--- config.mk ---
export PLATFORM = asap7
export DESIGN_NAME = rd_ctrl_burst
export DESIGN_NICKNAME = d
export VERILOG_FILES = /design/src/rtl/rd_ctrl_pkg.sv /design/src/rtl/rd_ctrl_burst_cnt.sv /design/src/rtl/rd_ctrl_burst.sv
export SDC_FILE = /design/constraint.sdc
export NUM_CORES = 1
export LEC_CHECK = 0
export ABC_AREA = 1
export BUFFER_PORTS_ARGS = -buffer_cell BUFx2_ASAP7_75t_R
export CAP_MARGIN = 0
export CORE_MARGIN = 1
export CORE_UTILIZATION = 50
export CORNER = TC
export CTS_BUF_LIST = BUFx2_ASAP7_75t_R
export DETAILED_ROUTE_END_ITERATION = 10
export HOLD_SLACK_MARGIN = 5.0
export PLACE_DENSITY = 0.82
export SLEW_MARGIN = 10
export SYNTH_ARGS = -nofsm -noshare
export SYNTH_HDL_FRONTEND = slang
export SYNTH_SLANG_ARGS = --single-unit
--- constraint.sdc ---
# times in ps, capacitances in fF
create_clock -name clk -period 1050 [get_ports clk]
set_input_delay 52.5 -clock clk [delete_from_list [all_inputs] [get_ports clk]]
set_output_delay 52.5 -clock clk [all_outputs]
set_load 1 [all_outputs]
--- src/rtl/rd_ctrl_pkg.sv ---
// Shared types and sizing helpers for the burst read controller.
// Combinational helpers only; no latency or flow control of their own.
package rd_ctrl_pkg;

  typedef enum logic [1:0] {
    IDLE = 2'd0,
    REQ  = 2'd1,
    DATA = 2'd2,
    DONE = 2'd3
  } rd_state_e;

  function automatic logic [31:0] words_from_bytes(input logic [31:0] len,
                                                   input logic [31:0] bytes);
    return (len / bytes) + 32'((len % bytes) != 32'd0);
  endfunction

  function automatic logic [31:0] burst_len(input logic [31:0] words_left,
                                            input logic [31:0] max);
    return (words_left < max) ? words_left : max;
  endfunction

endpackage

--- src/rtl/rd_ctrl_burst_cnt.sv ---
// Beat tracker: flags the last beat of the current burst and of the packet, same cycle as the beat.
// Loaded on burst accept, decremented per beat; no backpressure (beats are never refused).
module rd_ctrl_burst_cnt
  import rd_ctrl_pkg::*;
#(
  parameter int LEN_W   = 16,
  parameter int BURST_W = 4
) (
  input  logic               clk,
  input  logic               reset,
  input  logic               load,
  input  logic [BURST_W-1:0] burst_words,
  input  logic [LEN_W-1:0]   pkt_words,
  input  logic               beat,
  output logic               burst_last,
  output logic               packet_last
);

  logic [BURST_W-1:0] beat_cnt_q, beat_cnt_d;
  logic [LEN_W-1:0]   pkt_rem_q, pkt_rem_d;

  always_comb begin
    beat_cnt_d = beat_cnt_q;
    pkt_rem_d  = pkt_rem_q;
    if (load) begin
      beat_cnt_d = burst_words;
      pkt_rem_d  = pkt_words;
    end else if (beat) begin
      beat_cnt_d = beat_cnt_q - 1'b1;
      pkt_rem_d  = pkt_rem_q - 1'b1;
    end
  end

  always_ff @(posedge clk) begin
    if (reset) begin
      beat_cnt_q <= '0;
      pkt_rem_q  <= '0;
    end else begin
      beat_cnt_q <= beat_cnt_d;
      pkt_rem_q  <= pkt_rem_d;
    end
  end

  assign burst_last  = beat && (beat_cnt_q == BURST_W'(1));
  assign packet_last = beat && (pkt_rem_q == LEN_W'(1));

endmodule

--- src/rtl/rd_ctrl_burst.sv ---
// Descriptor-driven Avalon-MM burst reader into the capture FIFO; FIFO write 1 cycle after readdatavalid.
// Requests gated by fifo_almost_full, held under waitrequest; RD_CTRL_BURST_STATS_EN adds stat counters.
module rd_ctrl_burst
  import rd_ctrl_pkg::*;
#(
  parameter int DATA_W    = 32,
  parameter int ADDR_W    = 32,
  parameter int LEN_W     = 16,
  parameter int MAX_BURST = 8
) (
  input  logic                         clk,
  input  logic                         reset,
  input  logic                         start,
  input  logic [ADDR_W-1:0]            pkt_addr,
  input  logic [LEN_W-1:0]             pkt_len,
  output logic                         busy,
  output logic                         done,
  output logic [ADDR_W-1:0]            avm_address,
  output logic                         avm_read,
  output logic [$clog2(MAX_BURST):0]   avm_burstcount,
  input  logic                         avm_waitrequest,
  input  logic [DATA_W-1:0]            avm_readdata,
  input  logic                         avm_readdatavalid,
  input  logic                         fifo_almost_full,
  output logic                         fifo_wr,
  output logic [DATA_W-1:0]            fifo_data,
  output logic                         fifo_eop
`ifdef RD_CTRL_BURST_STATS_EN
  ,
  output logic [31:0]                  stat_pkts,
  output logic [31:0]                  stat_words,
  output logic [31:0]                  stat_stalls
`endif
);

  localparam int BYTES   = DATA_W / 8;
  localparam int BYTE_SH = $clog2(BYTES);
  localparam int BURST_W = $clog2(MAX_BURST) + 1;

  rd_state_e          state_q, state_d;
  logic [ADDR_W-1:0]  addr_q, addr_d;
  logic [LEN_W-1:0]   words_left_q, words_left_d;
  logic [ADDR_W-1:0]  avm_address_q, avm_address_d;
  logic               avm_read_q, avm_read_d;
  logic [BURST_W-1:0] burstcount_q, burstcount_d;
  logic               busy_q, busy_d;
  logic               done_q, done_d;
  logic               fifo_wr_q, fifo_wr_d;
  logic [DATA_W-1:0]  fifo_data_q, fifo_data_d;
  logic               fifo_eop_q, fifo_eop_d;

  logic [LEN_W-1:0]   words_init;
  logic [BURST_W-1:0] next_burst;
  logic               cnt_load;
  logic               beat;
  logic               burst_last;
  logic               packet_last;

  assign words_init = LEN_W'(words_from_bytes(32'(pkt_len), 32'(BYTES)));
  assign next_burst = BURST_W'(burst_len(32'(words_left_q), 32'(MAX_BURST)));
  // Beats outside DATA belong to an aborted burst and are dropped.
  assign beat       = (state_q == DATA) && avm_readdatavalid;

  always_comb begin
    state_d       = state_q;
    addr_d        = addr_q;
    words_left_d  = words_left_q;
    avm_address_d = avm_address_q;
    avm_read_d    = avm_read_q;
    burstcount_d  = burstcount_q;
    done_d        = 1'b0;
    fifo_wr_d     = 1'b0;
    fifo_data_d   = fifo_data_q;
    fifo_eop_d    = 1'b0;
    cnt_load      = 1'b0;

    case (state_q)
      IDLE: begin
        if (start) begin
          addr_d       = pkt_addr;
          words_left_d = words_init;
          state_d      = (words_init == '0) ? DONE : REQ;
        end
      end
      REQ: begin
        if (!avm_read_q) begin
          if (!fifo_almost_full) begin
            avm_read_d    = 1'b1;
            avm_address_d = addr_q;
            burstcount_d  = next_burst;
          end
        end else if (!avm_waitrequest) begin
          avm_read_d   = 1'b0;
          addr_d       = addr_q + (ADDR_W'(burstcount_q) << BYTE_SH);
          words_left_d = words_left_q - LEN_W'(burstcount_q);
          cnt_load     = 1'b1;
          state_d      = DATA;
        end
      end
      DATA: begin
        if (beat) begin
          fifo_wr_d   = 1'b1;
          fifo_data_d = avm_readdata;
          fifo_eop_d  = packet_last;
          if (burst_last) begin
            state_d = (words_left_q != '0) ? REQ : DONE;
          end
        end
      end
      DONE: begin
        done_d  = 1'b1;
        state_d = IDLE;
      end
      default: state_d = IDLE;
    endcase

    busy_d = (state_d != IDLE);
  end

  always_ff @(posedge clk) begin
    if (reset) begin
      state_q       <= IDLE;
      addr_q        <= '0;
      words_left_q  <= '0;
      avm_address_q <= '0;
      avm_read_q    <= 1'b0;
      burstcount_q  <= '0;
      busy_q        <= 1'b0;
      done_q        <= 1'b0;
      fifo_wr_q     <= 1'b0;
      fifo_data_q   <= '0;
      fifo_eop_q    <= 1'b0;
    end else begin
      state_q       <= state_d;
      addr_q        <= addr_d;
      words_left_q  <= words_left_d;
      avm_address_q <= avm_address_d;
      avm_read_q    <= avm_read_d;
      burstcount_q  <= burstcount_d;
      busy_q        <= busy_d;
      done_q        <= done_d;
      fifo_wr_q     <= fifo_wr_d;
      fifo_data_q   <= fifo_data_d;
      fifo_eop_q    <= fifo_eop_d;
    end
  end

  // pkt_words takes the pre-subtraction count so packet_last covers this burst too.
  rd_ctrl_burst_cnt #(
    .LEN_W   (LEN_W),
    .BURST_W (BURST_W)
  ) u_cnt (
    .clk         (clk),
    .reset       (reset),
    .load        (cnt_load),
    .burst_words (burstcount_q),
    .pkt_words   (words_left_q),
    .beat        (beat),
    .burst_last  (burst_last),
    .packet_last (packet_last)
  );

  assign busy           = busy_q;
  assign done           = done_q;
  assign avm_address    = avm_address_q;
  assign avm_read       = avm_read_q;
  assign avm_burstcount = burstcount_q;
  assign fifo_wr        = fifo_wr_q;
  assign fifo_data      = fifo_data_q;
  assign fifo_eop       = fifo_eop_q;

`ifdef RD_CTRL_BURST_STATS_EN
  logic [31:0] stat_pkts_q, stat_pkts_d;
  logic [31:0] stat_words_q, stat_words_d;
  logic [31:0] stat_stalls_q, stat_stalls_d;
  logic        stall;

  assign stall = (state_q == REQ) &&
                 ((!avm_read_q && fifo_almost_full) || (avm_read_q && avm_waitrequest));

  always_comb begin
    stat_pkts_d   = stat_pkts_q;
    stat_words_d  = stat_words_q;
    stat_stalls_d = stat_stalls_q;
    if (done_d && (stat_pkts_q != 32'hFFFF_FFFF)) stat_pkts_d = stat_pkts_q + 32'd1;
    if (fifo_wr_d && (stat_words_q != 32'hFFFF_FFFF)) stat_words_d = stat_words_q + 32'd1;
    if (stall && (stat_stalls_q != 32'hFFFF_FFFF)) stat_stalls_d = stat_stalls_q + 32'd1;
  end

  always_ff @(posedge clk) begin
    if (reset) begin
      stat_pkts_q   <= '0;
      stat_words_q  <= '0;
      stat_stalls_q <= '0;
    end else begin
      stat_pkts_q   <= stat_pkts_d;
      stat_words_q  <= stat_words_d;
      stat_stalls_q <= stat_stalls_d;
    end
  end

  assign stat_pkts   = stat_pkts_q;
  assign stat_words  = stat_words_q;
  assign stat_stalls = stat_stalls_q;
`endif

endmodule

--- asap7_excerpts/config.mk ---
# Excerpt of asap7/config.mk
# A value set with ?= is a default, which the design's own settings replace.
export DONT_USE_CELLS          = *x1p*_ASAP7* *xp*_ASAP7*
export DONT_USE_CELLS          += SDF* ICG*
export MIN_ROUTING_LAYER       ?= M2
export MIN_CLK_ROUTING_LAYER   ?= M4
export MAX_ROUTING_LAYER       ?= M7
--- asap7_excerpts/tech.lef ---
# Excerpt of asap7/lef/asap7_tech_1x_201209.lef
LAYER M2
  TYPE ROUTING ;
  DIRECTION HORIZONTAL ;
  WIDTH 0.018 ;
  PITCH 0.045 0.036 ;
END M2
LAYER M3
  TYPE ROUTING ;
  DIRECTION VERTICAL ;
  PITCH 0.036 ;
  WIDTH 0.018 ;
END M3
LAYER M4
  TYPE ROUTING ;
  DIRECTION HORIZONTAL ;
  PITCH 0.048 ;
  WIDTH 0.024 ;
END M4
LAYER M5
  TYPE ROUTING ;
  DIRECTION VERTICAL ;
  PITCH 0.048 ;
  WIDTH 0.024 ;
END M5
LAYER M6
  TYPE ROUTING ;
  DIRECTION HORIZONTAL ;
  PITCH 0.064 ;
  WIDTH 0.032 ;
END M6
LAYER M7
  TYPE ROUTING ;
  DIRECTION VERTICAL ;
  PITCH 0.064 ;
  WIDTH 0.032 ;
  TYPE ROUTING ;
  DIRECTION VERTICAL ;
END M7
# Excerpt of asap7/lef/asap7sc7p5t_28_R_1x_220121a.lef
SITE asap7sc7p5t
  CLASS CORE ;
  SIZE 0.054 BY 0.270 ;
END asap7sc7p5t
--- asap7_excerpts/setRC.tcl ---
# Excerpt of asap7/setRC.tcl
# kohm/um and fF/um, for estimates until the routed wires are extracted.
set_layer_rc -layer M2 -resistance 4.62311E-02 -capacitance 1.84542E-01
set_layer_rc -layer M3 -resistance 3.63251E-02 -capacitance 1.53955E-01
set_layer_rc -layer M4 -resistance 2.03083E-02 -capacitance 1.89434E-01
set_layer_rc -layer M5 -resistance 1.93005E-02 -capacitance 1.71593E-01
set_layer_rc -layer M6 -resistance 1.18619E-02 -capacitance 1.76146E-01
set_layer_rc -layer M7 -resistance 1.25311E-02 -capacitance 1.47030E-01
set_wire_rc -signal -resistance 3.23151E-02 -capacitance 1.73323E-01
set_wire_rc -clock -resistance 5.13971E-02 -capacitance 1.44549E-01
--- asap7_excerpts/cells.lib ---
/* Parts of the Liberty data used for synthesis and timing (excerpt, values as in the source).
   Cells: for some kinds of gate, the type with the most instances after synthesis of the first run.
   Some cells of the worst setup path after layout of the first run are included. Some of that
   path's arcs have their delay table, in full. Units and nominal conditions, the same in each file,
   are given once. Other cells, attributes and tables are omitted. */
/* asap7/lib/NLDM/asap7sc7p5t_INVBUF_RVT_TT_nldm_220122.lib.gz */
library (asap7sc7p5t_INVBUF_RVT_TT_nldm_211120) {
  delay_model : table_lookup;
  capacitive_load_unit (1,ff);
  leakage_power_unit : "1pW";
  time_unit : "1ps";
  voltage_unit : "1V";
  nom_temperature : 25;
  nom_voltage : 0.7;
  operating_conditions (PVT_0P7V_25C) {
    process : 1;
    temperature : 25;
    voltage : 0.7;
  }
  lu_table_template (delay_template_7x7_x1) {
    variable_1 : input_net_transition;
    variable_2 : total_output_net_capacitance;
  }
  cell (BUFx3_ASAP7_75t_R) {
    area : 0.08748;
    pin (Y) {
      direction : output;
      function : "A";
      timing () {
        related_pin : "A";
        timing_sense : positive_unate;
        timing_type : combinational;
        cell_fall (delay_template_7x7_x1) {
          index_1 ("5, 10, 20, 40, 80, 160, 320");
          index_2 ("1.44, 2.88, 5.76, 11.52, 23.04, 46.08, 92.16");
          values ( \
            "16.6395, 18.8667, 22.6254, 29.2754, 41.9648, 67.0208, 116.975", \
            "18.3329, 20.5664, 24.3236, 30.9962, 43.6936, 68.7655, 118.733", \
            "22.0225, 24.2364, 27.9728, 34.4761, 47.1618, 72.2073, 122.171", \
            "28.2286, 30.5576, 34.4179, 41.1153, 53.6814, 78.6843, 128.637", \
            "36.802, 39.3076, 43.3931, 50.3196, 63.009, 88.0221, 137.98", \
            "48.5232, 51.374, 55.7983, 62.9923, 75.8811, 100.929, 150.946", \
            "64.3952, 67.6884, 72.6856, 80.5673, 93.6845, 118.575, 168.232" \
          );
        }
      }
    }
    pin (A) {
      direction : input;
      capacitance : 0.62959;
    }
  }
  cell (INVx1_ASAP7_75t_R) {
    area : 0.04374;
    leakage_power () {
      value : 51.1588;
    }
    pin (Y) {
      direction : output;
      function : "!A";
      timing () {
        related_pin : "A";
        timing_sense : negative_unate;
        timing_type : combinational;
        cell_fall (delay_template_7x7_x1) {
          index_1 ("5, 10, 20, 40, 80, 160, 320");
          index_2 ("0.72, 1.44, 2.88, 5.76, 11.52, 23.04, 46.08");
          values ( \
            "6.00518, 8.39622, 13.0781, 22.4237, 41.1426, 78.379, 153.031", \
            "7.71302, 10.1596, 14.8368, 24.1492, 42.761, 80.0613, 154.617", \
            "10.1061, 13.3743, 18.4017, 27.697, 46.399, 83.5346, 158.105", \
            "13.269, 17.8226, 24.5832, 35.049, 53.655, 90.7296, 165.181", \
            "17.3575, 23.7179, 33.1966, 47.1425, 68.0362, 105.158, 179.514", \
            "22.5185, 31.2389, 44.3655, 63.7283, 92.1292, 134.491, 208.906", \
            "28.6074, 40.4989, 58.5851, 85.3283, 124.678, 182.428, 267.697" \
          );
        }
      }
    }
    pin (A) {
      direction : input;
      capacitance : 0.619928;
    }
  }
}
/* asap7/lib/NLDM/asap7sc7p5t_OA_RVT_TT_nldm_211120.lib.gz */
library (asap7sc7p5t_OA_RVT_TT_nldm_211120) {
  cell (OA21x2_ASAP7_75t_R) {
    area : 0.10206;
    leakage_power () {
      value : 177.822;
    }
    pin (Y) {
      direction : output;
      function : "(A1 * B) + (A2 * B)";
    }
    pin (A1) {
      direction : input;
      capacitance : 0.554684;
    }
    pin (A2) {
      direction : input;
      capacitance : 0.584891;
    }
    pin (B) {
      direction : input;
      capacitance : 0.572654;
    }
  }
}
/* asap7/lib/NLDM/asap7sc7p5t_SEQ_RVT_TT_nldm_220123.lib */
library (asap7sc7p5t_SEQ_RVT_TT_nldm_220123) {
  cell (DFFHQNx1_ASAP7_75t_R) {
    area : 0.2916;
    leakage_power () {
      value : 229.737;
    }
    pin (QN) {
      direction : output;
      function : "IQN";
    }
    pin (CLK) {
      direction : input;
      capacitance : 0.474736;
    }
    pin (D) {
      direction : input;
      capacitance : 0.558822;
    }
    ff (IQN,IQNN) {
      clocked_on : "CLK";
      next_state : "!D";
    }
  }
}
/* asap7/lib/NLDM/asap7sc7p5t_SIMPLE_RVT_TT_nldm_211120.lib.gz */
library (asap7sc7p5t_SIMPLE_RVT_TT_nldm_211120) {
  lu_table_template (delay_template_7x7_x1) {
    variable_1 : input_net_transition;
    variable_2 : total_output_net_capacitance;
  }
  cell (NAND2x1_ASAP7_75t_R) {
    area : 0.08748;
    leakage_power () {
      value : 91.2355;
    }
    pin (Y) {
      direction : output;
      function : "(!A) + (!B)";
    }
    pin (A) {
      direction : input;
      capacitance : 0.990183;
    }
    pin (B) {
      direction : input;
      capacitance : 0.990331;
    }
  }
  cell (OR3x1_ASAP7_75t_R) {
    area : 0.08748;
    pin (Y) {
      direction : output;
      function : "(A) + (B) + (C)";
      timing () {
        related_pin : "A";
        timing_sense : positive_unate;
        timing_type : combinational;
        cell_rise (delay_template_7x7_x1) {
          index_1 ("5, 10, 20, 40, 80, 160, 320");
          index_2 ("0.72, 1.44, 2.88, 5.76, 11.52, 23.04, 46.08");
          values ( \
            "13.3047, 16.365, 22.1807, 33.5956, 56.3046, 101.675, 192.344", \
            "14.9804, 18.0349, 23.8598, 35.2833, 57.9969, 103.357, 194.047", \
            "17.8554, 20.9173, 26.7486, 38.197, 60.9365, 106.299, 196.993", \
            "21.6362, 24.7738, 30.6284, 42.1631, 64.8974, 110.296, 200.987", \
            "26.5362, 29.7214, 35.622, 47.1563, 70.0669, 115.451, 206.155", \
            "32.7495, 36.1018, 42.0518, 53.5009, 76.3459, 121.852, 212.85", \
            "39.4432, 43.2953, 49.5579, 60.8709, 83.8081, 128.835, 219.782" \
          );
        }
      }
    }
    pin (A) {
      direction : input;
      capacitance : 0.591509;
    }
    pin (B) {
      direction : input;
      capacitance : 0.553062;
    }
    pin (C) {
      direction : input;
      capacitance : 0.553348;
    }
  }
}
== The excerpt's cells in the synthesized netlist of the first run ==
{| class="wikitable"
|+ Cells by type
! library cell !! number !! total area (µm²)
|-
| OA21x2 || 161 || 16.432
|-
| INVx1 || 155 || 6.780
|-
| DFFHQNx1 || 143 || 41.699
|-
| NAND2x1 || 75 || 6.561
|-
| OR3x1 || 8 || 0.700
|-
| BUFx3 || 1 || 0.087
|-
| other types (34) || 436 || 47.050
|-
| all cells || 979 || 119.308
|}

== Cell delays on the worst setup path of the routed design of the first run ==
With extracted wires. A load is pins plus wire; the timer also models wire resistance, so a delay can differ from the table's value at that load.

* Path kind: register -> register
* Clock arrival at the launching flip-flop: 83.2 ps

{| class="wikitable"
|+ Arc by arc
! library cell !! arc !! transitions !! input wire delay (ps) !! input transition (ps) !! fanout !! load capacitance (fF) !! arc delay (ps) !! arrival at the output (ps)
|-
| DFFHQNx1 || CLK -> QN || rise -> rise || 0.0 || 39.2 || 2 || 1.68 || 63.2 || 146.4
|-
| INVx1 || A -> Y || rise -> fall || 0.0 || 26.9 || 5 || 3.58 || 22.8 || 169.2
|-
| NAND2x1 || B -> Y || fall -> rise || 0.2 || 30.1 || 2 || 1.34 || 19.1 || 188.6
|-
| OR3x1 || A -> Y || rise -> rise || 0.1 || 24.1 || 20 || 18.85 || 88.2 || 276.8
|-
| AND2x4 || B -> Y || rise -> rise || 2.3 || 178.3 || 46 || 46.98 || 86.5 || 365.6
|-
| INVx1 || A -> Y || rise -> fall || 5.5 || 119.3 || 5 || 5.55 || 53.8 || 424.9
|-
| BUFx3 || A -> Y || fall -> fall || 0.3 || 64.8 || 35 || 34.15 || 67.6 || 492.9
|-
| OA211x2 || B -> Y || fall -> fall || 5.0 || 91.3 || 1 || 0.64 || 62.3 || 560.2
|-
| AO21x1 || B -> Y || fall -> fall || 0.0 || 14.6 || 1 || 0.58 || 22.6 || 582.9
|-
| AND2x2 || B -> Y || fall -> fall || 0.0 || 9.0 || 1 || 0.72 || 18.8 || 601.7
|}

* Arrival time: 601.8 ps
* Data required time: 1131.6 ps
* Path slack: 529.8 ps

==> results.json, run 1 <==
{
  "required_ps": 1132,
  "hold_buffers": 90,
  "wl_per_cell_um": 1.97,
  "syn_area_per_cell_um2": 0.122,
  "clock_skew_ps": 8.53,
  "ant_nets": 0,
  "grt_pass1_vias": 8706,
  "dieArea_um2": 304,
  "viasPerCell": 7.04,
  "h-tree-depth": 4,
  "rsz0062_at_grt": "false",
  "finalPower_w": 0.000351,
  "endpoint": "words_left_q[0]",
  "place_congestion": 0.560,
  "core_um2": 233,
  "grt_max_degree": 68,
  "die_x_um": 17.4,
  "cp_max_fo": 46,
  "swShare_pct": 32.8,
  "insertion_delay_ps": 87,
  "startpoint": "state_q[0]",
  "synth_area_leaders": "DFFHQNx1, OA21x2, INVx1, AOI21x1, NAND2x1",
  "hold_path.class": "in -> reg",
  "grt_usage_pct": 10.4,
  "yosysUniqueCellTypes": 40,
  "synth_warnings": 1,
  "cellPowerDensity_nw_per_um2": 2500,
  "post_route_cells_drive_above_1_share_pct": 44.2,
  "setup_viol": 0,
  "cts_root_buf": "BUFx2",
  "yosys_most_used_dff": "DFFHQNx1",
  "switching_power_w": 0.000115,
  "rr_worst_depth": 9,
  "rrSetupSlack_ps": 530,
  "grt_pass1_wl_um": 4190,
  "relSlewSlack_pct": 37.4,
  "clock_path_buffers": 2,
  "synth.yosys.seq_area_share_pct": 35.0,
  "critPathKind": "reg -> reg",
  "crit_path_end_kind": "register",
  "ys_async_sr_fraction_pct": 0,
  "outcome": "completed",
  "pin_count": 159,
  "fin_hold_ws_ps": 15.9,
  "synth_top_cells_by_count": "OA21x2, INVx1, DFFHQNx1",
  "pwr-share-seq_pct": 51.0,
  "wirelength_um": 2630,
  "fmax_ghz": 1.92,
  "intPower_w": 0.000236,
  "cts_tree": "built",
  "cts_setup_buffers": 0,
  "synth_area_leader_cell": "DFFHQNx1",
  "synthesis.area_um2": 119,
  "post-synth-top-count-cell": "OA21x2",
  "min_period_ps": 520,
  "first_pass_iters": 4,
  "vias": 9374,
  "cellLeakagePower_nw": 130,
  "worst_pin_slew_ps": 200,
  "initial_core_util_pct": 51.3,
  "synth_nets": 1068,
  "chipHeight_um": 17.4,
  "finalHoldViolCount": 0,
  "ys_ff_latch": 143,
  "finalMaxSlewViolations": 0,
  "diodes": 0,
  "reg2reg_to": "words_left_q[0]",
  "maxCapViolations": 0,
  "p_comb_share_pct": 24.0,
  "fin_setup_tns_ps": 0,
  "clkPwrFrac_pct": 25.0,
  "area_delta_synth_final_pct": 17.7,
  "peakVddDrop_v": 0.000984,
  "cts_made_buffers": 17,
  "cp_data_arrival_time_ps": 602,
  "route.detailed.drc": 0,
  "cts.clk_slew.worst_paths_ps": 43,
  "hpwl_um": 1820,
  "nets": 1295,
  "netlist.area_leader.share_pct": 35.0,
  "port_buffers": 158,
  "cts_sinks": 143,
  "std_cell_rows": 56,
  "num-fill-cells": 1092,
  "reg2reg_from": "state_q[0]",
  "post-route-period-util_pct": 49.5,
  "detail_route.iter0.violations": 137,
  "overflow": 0,
  "cts_resized": 0,
  "syn_inst": 979,
  "cp-start-kind": "register"
}
## sequential cells by signal, summed over array words and instances, names as in the netlist, 2 cells and up
signal,flops
avm_address,32
words_left_q,16
addr_q,32
u_cnt.beat_cnt_q,4
avm_burstcount,4
fifo_data,32
state_q,2
u_cnt.pkt_rem_q,16
## critical path, stage by stage, from the launching register on
cell and delay [ps]:
DFFHQNx1 63, INVx1 23, NAND2x1 19, OR3x1 88, AND2x4 87, INVx1 54, BUFx3 68, OA211x2 62
AO21x1 23, AND2x2 19
## through the flow
step,setup WS (ps),instance area [um2],utilization [%],instances
2_1_floorplan,682,119,-,979
3_3_place_gp,542,131,56.2,1202
3_5_place_dp,539,131,56.2,1202
4_1_cts,535,140,60.2,1324
5_1_grt,507,140,60.4,1331
6_report,530,140,60.4,1331
## metal layers
| metal | track usage [%] | routed length (um) |
|---|---|---|
| M7 | 0 | 0 |
| M5 | 2.33 | 62 |
| M3 | 20.3 | 1230 |
| M4 | 2.62 | 313 |
| M6 | 0 | 0 |
| M2 | 25.5 | 1020 |
## how the worst min path moves through the flow
stage	startpoint	end	slack, ps	cells past startpoint
floorplan	avm_address[0]	avm_address[0]	51	1
CTS	pkt_addr[17]	addr_q[17]	5	4
detailed placement	avm_address[22]	avm_address[22]	53	1
global route	avm_readdata[28]	fifo_data[28]	7	4
finish	pkt_addr[7]	addr_q[7]	16	4
global placement	avm_address[4]	avm_address[4]	53	1
## placed cells by master (no fill, tap or decap), types with 6 or more instances in the layout
| cell | Yosys | final |
|---|---|---|
| OA211x2 | 10 | 10 |
| BUFx3 | 1 | 9 |
| XNOR2x2 | 9 | 9 |
| NOR3x1 | 6 | 6 |
| AO21x1 | 60 | 60 |
| BUFx2 | 53 | 274 |
| OR3x1 | 8 | 8 |
| XOR2x2 | 23 | 23 |
| AND3x1 | 37 | 37 |
| DFFHQNx1 | 143 | 143 |
| INVx1 | 155 | 153 |
| NOR2x1 | 49 | 49 |
| AOI21x1 | 58 | 58 |
| NAND2x1 | 75 | 75 |
| AND2x2 | 24 | 24 |
| OAI21x1 | 37 | 37 |
| OA21x2 | 161 | 161 |
| OAI22x1 | 8 | 8 |
| AO22x1 | 13 | 13 |
| AND4x1 | 8 | 8 |
| INVx2 | 1 | 6 |
## logic make-up (layout without fill, tap and decap cells)
| logic type | Yosys count | in the layout | share of synthesized area, % |
|---|---|---|---|
| AO/OA/AOI/OAI | 359 | 359 | 32.5 |
| XOR/XNOR | 33 | 33 | 4.45 |
| adder cells (fa/ha/maj) | 4 | 4 | 0.623 |
| buffers and inverters | 212 | 452 | 9.25 |
| flip-flops | 143 | 143 | 35.0 |
| AND/OR/NAND/NOR | 228 | 228 | 18.2 |
## final cells by class
class | count | area [um2] | share of cell area, %
Clock inverter | 13 | 1.31 | 0.934
Multi-Input combinational cell | 624 | 66.6 | 47.4
Clock buffer | 19 | 1.39 | 0.986
Sequential cell | 143 | 41.7 | 29.7
Tap cell | 112 | 3.27 | 2.32
Timing Repair Buffer | 264 | 19.4 | 13.8
Inverter | 156 | 6.87 | 4.89
## power by group through the flow
stage / registers, W / clock network (W) / logic [W]
2_1_floorplan: 0.000185 / 0 / 0.0000635
3_3_place_gp: 0.000187 / 0 / 0.0000768
3_5_place_dp: 0.000187 / 0 / 0.0000774
4_1_cts: 0.000179 / 0.0000881 / 0.0000833
5_1_grt: 0.000180 / 0.0000932 / 0.0000880
6_report: 0.000179 / 0.0000879 / 0.0000842
Power figures use the tool's default switching activity.
==> run 2, diff against run 1 <==
clock period = 537 ps   (was 1050 ps; I/O delays follow)
==> results.json, run 2 (synthesis gave the netlist of run 1 again) <==
{
  "min_period_ps": 426,
  "setup_ws_ps": 111,
  "overflow": 0,
  "outcome": "completed",
  "hold_path.class": "in -> reg",
  "initial_core_util_pct": 51.3,
  "fin_setup_tns_ps": 0,
  "cts.clk_slew.worst_paths_ps": 40,
  "peakVddDrop_v": 0.00182,
  "cts_setup_buffers": 0,
  "holdPathEnd": "addr_q[31]",
  "rsz0062_at_grt": "false",
  "cts_made_buffers": 17,
  "route.detailed.drc": 0,
  "port_buffers": 158,
  "h-tree-depth": 4,
  "dp_slack_ps": 142,
  "insertion_delay_ps": 87,
  "required_ps": 604,
  "switching_power_w": 0.000238,
  "setup_viol": 0,
  "cts_tree": "built",
  "std_cell_rows": 56,
  "wirelength_um": 2860,
  "clock_path_buffers": 2,
  "intPower_w": 0.000475,
  "fin_hold_ws_ps": 11.1,
  "reg2reg_to": "addr_q[12]",
  "cellLeakagePower_nw": 142,
  "final_util_pct": 64.7,
  "detail_route.iter0.violations": 161,
  "cellPowerDensity_nw_per_um2": 4740,
  "worst_pin_slew_ps": 201,
  "swShare_pct": 33.4,
  "maxCapViolations": 0,
  "post-route-period-util_pct": 79.4,
  "pwr-share-seq_pct": 49.2,
  "core_um2": 233,
  "fmax_ghz": 2.35,
  "p_comb_share_pct": 25.3,
  "pin_count": 159,
  "reg2reg_from": "state_q[1]",
  "hpwl_um": 1790,
  "grt_pass1_vias": 9479,
  "finalHoldViolCount": 0,
  "clkPwrFrac_pct": 25.6,
  "hold_start": "pkt_addr[31]",
  "first_pass_iters": 3,
  "vias": 10200,
  "wl_per_cell_um": 1.95,
  "cts_sinks": 143,
  "grt_usage_pct": 11.2,
  "finalMaxSlewViolations": 0,
  "viasPerCell": 6.95,
  "place_congestion": 0.558,
  "cp_max_fo": 19,
  "cp_data_arrival_time_ps": 494,
  "final_common_cell": "BUFx2",
  "cts_root_buf": "BUFx2",
  "area_delta_synth_final_pct": 26.2,
  "rrSetupSlack_ps": 111,
  "hold_path_depth": 6,
  "crit_path_end_kind": "register",
  "dieArea_um2": 304,
  "cp-start-kind": "register",
  "grt_max_degree": 57,
  "die_x_um": 17.4,
  "layout_common_cells": "BUFx2, OA21x2, INVx1",
  "rr_worst_depth": 9,
  "ant_nets": 0,
  "grt_pass1_wl_um": 4500,
  "nets": 1426,
  "critPathKind": "reg -> reg",
  "diodes": 0,
  "post_route_cells_drive_above_1_share_pct": 49.6,
  "relSlewSlack_pct": 37.1,
  "chipHeight_um": 17.4,
  "clock_skew_ps": 9.40
}
-- run 2: changes by cell type in the layout (fill, tap and decap cells not counted), sizes merged --
cell | previous run | this run
BUF | 283 | 413
CKINVDC | 1 | 2
-- run 2: metal layers --
layer	wire length, um	track usage, %
M7	0	0
M6	0	0
M5	72	2.53
M4	348	2.52
M3	1390	22.6
M2	1050	26.8
-- run 2: how the worst max path moves through the flow --
stage                            from  depth (start not counted)  slack, ps                to
floorplan           avm_burstcount[0]                         12        169  words_left_q[10]
global placement           state_q[1]                          8        144        addr_q[12]
detailed placement         state_q[1]                          8        142        addr_q[12]
CTS                        state_q[1]                          9        110        addr_q[12]
global route               state_q[1]                          9         95        addr_q[12]
finish                     state_q[1]                          9        111        addr_q[12]
-- run 2: per-stage QoR --
step / std cells / area (um2) / power (W)
floorplan: 979 / 119 / 0.000487
global placement: 1207 / 131 / 0.000516
detailed placement: 1207 / 131 / 0.000517
CTS: 1446 / 149 / 0.000709
global route: 1462 / 151 / 0.000732
finish: 1462 / 151 / 0.000713
-- run 2: timing repair --
action                    in CTS  in global routing
resized for setup              0                  0
hold endpoints to repair      75                 16
hold buffers                 207                 16
-- run 2: power groups by stage --
stage / sequential (W) / combinational (W) / clock (W)
floorplan: 0.000362 / 0.000124 / 0
CTS: 0.000350 / 0.000176 / 0.000183
global route: 0.000352 / 0.000188 / 0.000192
finish: 0.000351 / 0.000180 / 0.000182
detailed placement: 0.000365 / 0.000152 / 0
global placement: 0.000365 / 0.000151 / 0
-- run 2: final cells by class --
| class | instances | area (um2) |
|---|---|---|
| clock buffer | 18 | 1.31 |
| clock inverter | 14 | 1.76 |
| fill | 1083 | 82.2 |
| inverter | 156 | 6.87 |
| multi-input combinational | 624 | 66.6 |
| sequential | 143 | 41.7 |
| tap | 112 | 3.27 |
| timing repair buffer | 395 | 29.1 |
-- run 2: worst max-delay path: stages, from the launching register on --
cell and delay [ps]:
DFFHQNx1 70, INVx1 21, OR3x1 68, AND2x4 40, INVx1 81, BUFx3 52, OAI21x1 13, BUFx2 26
AO21x1 23, AOI21x1 13
